File: config.mk
export PLATFORM = ihp-sg13g2
export DESIGN_NAME = data_memory_responder
export DESIGN_NICKNAME = d
export VERILOG_FILES = /design/src/rtl/data_memory_responder.sv
export SDC_FILE = /design/constraint.sdc
export NUM_CORES = 2
export LEC_CHECK = 0
export BUFFER_PORTS_ARGS = -buffer_cell sg13g2_buf_2
export CAP_MARGIN = 10
export CORE_MARGIN = 30
export CORE_UTILIZATION = 30
export CTS_CLUSTER_SIZE = 8
export DETAILED_ROUTE_END_ITERATION = 6
export PLACE_DENSITY = 0.46
export SLEW_MARGIN = 0
export SYNTH_ARGS = -nofsm -noshare
export SYNTH_HDL_FRONTEND = slang
export SYNTH_SLANG_ARGS = --single-unit
File: constraint.sdc
create_clock -name clk -period 2.6 [get_ports clk]
set_input_delay 0.13 -clock clk [delete_from_list [all_inputs] [get_ports clk]]
set_output_delay 0.13 -clock clk [all_outputs]
set_load 0.02 [all_outputs]
File: src/rtl/data_memory_responder.sv
// Load/store responder: a DEPTH x 16 array with immediate stores and
// fixed-latency loads that return one valueReady pulse per readReq assertion.
module data_memory_responder #(
  parameter int DEPTH        = 256,
  parameter int READ_LATENCY = 2
) (
  input  logic        clk,
  input  logic        rst,
  input  logic [7:0]  memAddrLoadStore,
  input  logic [15:0] memValueStore,
  input  logic        writeReq,
  input  logic        readReq,
  output logic [15:0] memValueLoad,
  output logic        valueReady,
  output logic        busy,
  output logic        addrErr
);

  typedef enum logic [1:0] {IDLE, WAIT, RESP, HOLD} state_e;

  localparam int          AW       = (DEPTH > 1) ? $clog2(DEPTH) : 1;
  localparam logic [8:0]  DEPTH_W  = 9'(DEPTH);
  localparam logic [3:0]  CNT_INIT = 4'(READ_LATENCY - 1);

  logic [15:0] mem_q [DEPTH] = '{default: 16'h0000};

  state_e      state_q, state_d;
  logic [3:0]  cnt_q, cnt_d;
  logic [7:0]  rdAddr_q, rdAddr_d;
  logic [15:0] load_q, load_d;
  logic        vr_q, vr_d;
  logic        busy_q, busy_d;
  logic        err_q, err_d;

  logic        wr_in_range, rd_in_range, resp_enter;
  logic [15:0] rd_data;

  assign wr_in_range = {1'b0, memAddrLoadStore} < DEPTH_W;
  assign rd_in_range = {1'b0, rdAddr_q} < DEPTH_W;
  // cnt_q counts remaining WAIT cycles, so RESP is entered READ_LATENCY edges after accept
  assign resp_enter  = (state_q == WAIT) && (cnt_q == 4'd0);
  assign rd_data     = rd_in_range ? mem_q[rdAddr_q[AW-1:0]] : 16'h0000;

  // Array is not reset; stores are accepted in every FSM state.
  always_ff @(posedge clk) begin
    if (writeReq && wr_in_range) mem_q[memAddrLoadStore[AW-1:0]] <= memValueStore;
  end

  always_ff @(posedge clk or negedge rst) begin
    if (!rst) begin
      state_q  <= IDLE;
      cnt_q    <= 4'd0;
      rdAddr_q <= 8'h00;
      load_q   <= 16'h0000;
      vr_q     <= 1'b0;
      busy_q   <= 1'b0;
      err_q    <= 1'b0;
    end else begin
      state_q  <= state_d;
      cnt_q    <= cnt_d;
      rdAddr_q <= rdAddr_d;
      load_q   <= load_d;
      vr_q     <= vr_d;
      busy_q   <= busy_d;
      err_q    <= err_d;
    end
  end

  always_comb begin
    state_d  = state_q;
    cnt_d    = cnt_q;
    rdAddr_d = rdAddr_q;
    case (state_q)
      IDLE: if (readReq) begin
        state_d  = WAIT;
        cnt_d    = CNT_INIT;
        rdAddr_d = memAddrLoadStore;
      end
      WAIT: if (cnt_q == 4'd0) state_d = RESP;
            else               cnt_d   = cnt_q - 4'd1;
      // HOLD keeps a still-asserted readReq from being serviced twice
      RESP: state_d = readReq ? HOLD : IDLE;
      HOLD: if (!readReq) state_d = IDLE;
      default: state_d = IDLE;
    endcase
  end

  always_comb begin
    load_d = load_q;
    vr_d   = resp_enter;
    busy_d = (state_d != IDLE);
    err_d  = (writeReq && !wr_in_range) || (resp_enter && !rd_in_range);
    if (resp_enter) load_d = rd_data;
  end

  assign memValueLoad = load_q;
  assign valueReady   = vr_q;
  assign busy         = busy_q;
  assign addrErr      = err_q;

endmodule

### After elaboration in Yosys (flattened, before gate mapping)

Memories as Yosys holds them, arrays and structs flattened. A register that Yosys moved wholly into a read port is not among the register bits.
Cells that the tools add are included.

* add/subtract/negate cells: 1
* eq/ne operators: 5
* multiplexer cells: 10
* reductions and logical operators: 8

Operator list (count)
* $mux W2: 4
* $mux W4: 2
* $pmux W2 S4: 1
* $pmux W4 S2: 1
* $eq A2 B2 Y1 const B: 2
* $logic_not A4 Y1: 1
* $ne A2 B2 Y1 const B: 2
* $reduce_bool A2 Y1: 2
* $sub A4 B1 Y4 const B: 1
* $reduce_and A3 Y1: 1
* $eq A2 B1 Y1 const B: 1
* $logic_not A2 Y1: 1
* $mux W1: 2
* $reduce_and A2 Y1: 1
* $logic_and A1 B1 Y1: 1
* $logic_not A1 Y1: 1

* bits in registers: 16
* memory bits (writable): 4096
* bits of input ports: 28
* output and inout port bits: 19
* logic and storage cells: 30
* memories kept: 1

Memory list
* mem_q: depth 256, bits a word 16, read ports 1, clocked after Yosys merged registers in 1, wr ports 1, line 25 `logic [15:0] mem_q [DEPTH] = '{default: 16'h0000};`

### Depth between registers and ports, before layout

* word-level depth: 4
* gate-level depth with buffers: 13
* mapped depth without buffers: 10

### Least setup slack after synthesis

No wires, ideal clock.

* path type: reg-to-reg
* start point: reg rdAddr_q[2]
* end point: reg load_q[2], in the netlist memValueLoad[2] (read register of mem_q)
* setup time: 0.124 ns
* arrival: 1.422 ns
* required time: 2.476 ns
* setup slack: 1.054 ns
* stages on the path, launching flop included: 11
* buffers on the path: 5
* clock period less this slack: 1.546 ns
* cell sequence: dfrbpq_1 -> buf_8 -> buf_16 -> buf_16 -> buf_8 -> buf_8 -> mux4_1 -> mux4_1 -> o21ai_1 -> a221oi_1 -> or4_1

RTL lines
* start: declaration: line 29 `logic [7:0] rdAddr_q, rdAddr_d;`
* start signal: assignment: line 61 `rdAddr_q <= rdAddr_d;`
* end: declaration: line 30 `logic [15:0] load_q, load_d;`

==> metrics.md <==
| Metric | Value |
|---|---|
| Clock period minus worst slack | 2.75 ns |
| Worst supply voltage drop on vdd | 10.4 mV |
| Seq cells post-synth | 4128 |
| Slew at the pin closest to its max-slew limit | 1.02 ns |
| Vias post-DR | 118000 |
| Detail Route Antenna Nets | 0 |
| Area of the die | 1320000 um2 |
| Synth warn | 1 |
| Worst path setup slack after routing | -0.146 ns |
| Clock insertion delay at the later pin of the skew report | 0.61 ns |
| Top-level I/O count | 47 |
| Clock transition at path regs | 0.03 ns |
| Fraction of the yosys area taken by sequential cells | 56.9% |
| Mapped cell area | 355000 um2 |
| Remaining global-route overflow | 0 |
| PortBufs | 45 |
| Total DRC errors in the routed layout | 0 |
| CTS tree | built |
| Status | finished with violations |
| Leakage power total | 50000 nW |
| Wire length on Metal3 | 455 mm |
| Mapped Cells | 12800 |
| H-tree depth reported by CTS | 7 |
| Critical path type | flop to flop |
| RSZ-0062 raised after global routing | true |
| Synth Area per Inst | 27.8 um2 |
| Sort of element at the end of the critical path | flop |
| Max-fanout violation count | 9 |
| Drt wl/cell | 50.9 um |
| Pwr dens | 473 nW/um2 |
| Portion of the clock cycle consumed by the worst path in the final layout | 106% |
| Crit path max fanout | 7 |
| Routed wire length on Metal4 | 25.5 mm |
| Max-slew violation count | 0 |
| Flop-to-flop setup slack | -0.15 ns |
| Number of well taps | 0 |
| Number of buffers created by CTS | 713 |
| Area after detailed placement | 392000 um2 |
| Required time at the worst-slack endpoint | 3.05 ns |
| Layout cell share with drive strength beyond 1 | 11.1% |
| Post-layout power | 202 mW |
| Maximum number of pins on one net before global-route repair | 17 |
| Number of vias per cell | 6.22 |
| Clk Tree Root Cell | sg13g2_buf_16 |
| Weighted congestion at the end of routability-driven global placement | 0.489 |
| Worst min-delay path category | flop to flop |
| Clock Tree Buf Depth | 5 |
| Violated checks | fanout limit, setup timing |
| Critical path arrival | 3.20 ns |
| Vias in the first global route | 128000 |
| Vertical die dimension | 1.15 mm |
| CP startpoint kind | flop |
| Layout fillers | 71000 |
| Die Span X | 1.15 mm |
| F_max | 364 MHz |
| Global-route wire length before repair | 1290 mm |
| Number of nets in the layout | 18900 |
| Standard-cell rows | 287 |
| Routed wire length | 963 mm |
| Number of antenna violations at the first check in global routing | 67 |
| Fin Clk Skew | 0.0440 ns |
| DPL Wire Length | 743 mm |
| Routed length on Metal2 | 480 mm |
| Area of the core | 1180000 um2 |
| Number of iterations in the first detailed-routing pass | 5 |
| Initial drt markers | 6249 |
| Count of distinct cell types in the synthesized netlist | 39 |
| Initial core utilization | 30.1% |
| Total negative slack for setup checks | -0.146 ns |
| Endpoints failing setup | 1 |
| Cell area after layout | 427000 um2 |
| Worst rel slew slack | 59.5% |
| Post-route worst hold slack | 0.312 ns |
| Max-cap violations | 0 |
| Number of sinks driven by the clock tree | 4128 |
| Post-layout util | 36.2% |
| Top routing layer used | Metal5 |
| Synthesis-to-finish area growth | 20.2% |
| Final hold vios | 0 |
| Global Route Usage Sum | 9.16% |
sequential cells by signal, indices dropped and copies added, names as in the netlist:
register      cells
cnt_q             4
state_q           2
memValueLoad     16
busy              1
valueReady        1
rdAddr_q          8
mem_q          4096
final cells by class:
class / count / area (um2) / area share (%)
tie: 4097 / 29700 / 6.96
sequential: 4128 / 202000 / 47.3
antenna: 24 / 131 / 0.0306
timing repair buffer: 2822 / 30000 / 7.01
clock buffer: 717 / 32500 / 7.61
multi-input combinational: 7108 / 132000 / 31.0
inverter: 31 / 205 / 0.0480
Yosys cell counts (all sizes together):
cell    count  share of area, %
a21o       33              0.12
a21oi     114              0.29
a221oi     87              0.36
a22oi     132              0.40
and2       45              0.11
and3        9             0.032
and4        2            0.0082
buf      1524               5.9
dfrbpq   4128                57
inv        31             0.057
mux2     4288                22
mux4      991                11
nand2     235              0.48
nand2b    256              0.65
nand3      85              0.22
nand3b      4             0.014
nand4      35              0.11
nor2      336              0.69
nor2b      26             0.067
nor3       32             0.086
nor4       20             0.064
o21ai     347              0.89
or2        24             0.061
or3         2            0.0071
or4         5             0.020
tiehi       1            0.0020
tielo       1            0.0020
worst max-delay path: stages, from the launching register on:
cell and delay [ns]:
sg13g2_dfrbpq_2 0.19, sg13g2_buf_8 0.08, sg13g2_buf_1 0.11, sg13g2_buf_16 0.10
sg13g2_and2_2 0.23, sg13g2_buf_4 0.25, sg13g2_a21oi_2 0.10, sg13g2_a21oi_1 0.10
sg13g2_o21ai_1 0.36, sg13g2_buf_2 0.18, sg13g2_o21ai_1 0.35, sg13g2_buf_4 0.21
sg13g2_a221oi_1 0.08, sg13g2_buf_2 0.11, sg13g2_or3_1 0.14
per-layer routing:
layer	GRT usage [%]	vias up
Metal5	0.0406	-
Metal4	0.270	103
Metal3	15.9	2027
Metal2	20.8	56200
Metal1	-	59400
worst paths after layout:
kind	startpoint	endpoint	cells after the start
worst max-delay path	rdAddr_q[0]$_DFFE_PN0P_	memValueLoad[4]$_DFFE_PN0P_	14
worst min-delay path	cnt_q[3]$_DFFE_PN0P_	cnt_q[3]$_DFFE_PN0P_	2
worst max register to register	rdAddr_q[0]$_DFFE_PN0P_	memValueLoad[4]$_DFFE_PN0P_	14
worst min register to register	cnt_q[3]$_DFFE_PN0P_	cnt_q[3]$_DFFE_PN0P_	2
max in group asynchronous	rst	rdAddr_q[5]$_DFFE_PN0P_	3
min in group asynchronous	rst	memValueLoad[3]$_DFFE_PN0P_	2
cell families after synthesis:
family | after synthesis | synth area share [%]
AOI/OAI and AO/OA | 713 | 2.05
and+or+nand+nor | 1116 | 2.63
muxes | 5279 | 32.5
DFF | 4128 | 56.9
buffers and inverters | 1555 | 5.92
other | 2 | 0.00408
power by group:
part           switching (mW)  internal [mW]  total [mW]
logic                    23.9           25.0        48.9
clock network            21.2           40.2        61.4
registers                1.25           90.4        91.6
total                    46.3            156         202
placed cells by master (no fill, tap or decap), types with 3 or more instances in the layout:
| master | count |
|---|---|
| sg13g2_mux2_1 | 4286 |
| sg13g2_dfrbpq_1 | 4124 |
| sg13g2_tiehi | 4096 |
| sg13g2_buf_1 | 1467 |
| sg13g2_mux4_1 | 991 |
| sg13g2_buf_16 | 742 |
| sg13g2_buf_2 | 680 |
| sg13g2_o21ai_1 | 347 |
| sg13g2_buf_4 | 340 |
| sg13g2_nor2_1 | 325 |
| sg13g2_buf_8 | 278 |
| sg13g2_nand2b_1 | 254 |
| sg13g2_nand2_1 | 227 |
| sg13g2_a22oi_1 | 132 |
| sg13g2_a21oi_1 | 101 |
| sg13g2_a221oi_1 | 87 |
| sg13g2_nand3_1 | 85 |
| sg13g2_and2_1 | 43 |
| sg13g2_nand4_1 | 35 |
| sg13g2_dlygate4sd3_1 | 32 |
| sg13g2_a21o_1 | 31 |
| sg13g2_inv_1 | 26 |
| sg13g2_antennanp | 24 |
| sg13g2_nor2b_1 | 23 |
| sg13g2_nor3_1 | 23 |
| sg13g2_or2_1 | 22 |
| sg13g2_nor4_1 | 17 |
| sg13g2_a21oi_2 | 13 |
| sg13g2_nor2_2 | 11 |
| sg13g2_nor3_2 | 9 |
| sg13g2_and3_1 | 8 |
| sg13g2_nand2_2 | 8 |
| sg13g2_or4_1 | 5 |
| sg13g2_inv_2 | 4 |
| sg13g2_nand3b_1 | 4 |
| sg13g2_dfrbpq_2 | 4 |
| sg13g2_nor2b_2 | 3 |
| sg13g2_nor4_2 | 3 |
per-stage QoR:
step | std cells | setup slack, ns
after CTS | 18900 | -0.123
after global routing | 18900 | -0.236
final | 18900 | -0.146
after detailed placement | 18100 | -0.347
after floorplan | 16900 | 1.05
after global placement | 18100 | -0.341
repair_timing:
item / in CTS / in global routing
gates cloned: 0 / 0
setup buffers: 8 / 30
pin swaps: 14 / 53
setup endpoints to repair: 14 / 16
hold buffers: 31 / 1
gates resized for setup: 41 / 177
hold endpoints to repair: 401 / 1
No activity file was read; power rests on OpenSTA's default activity.
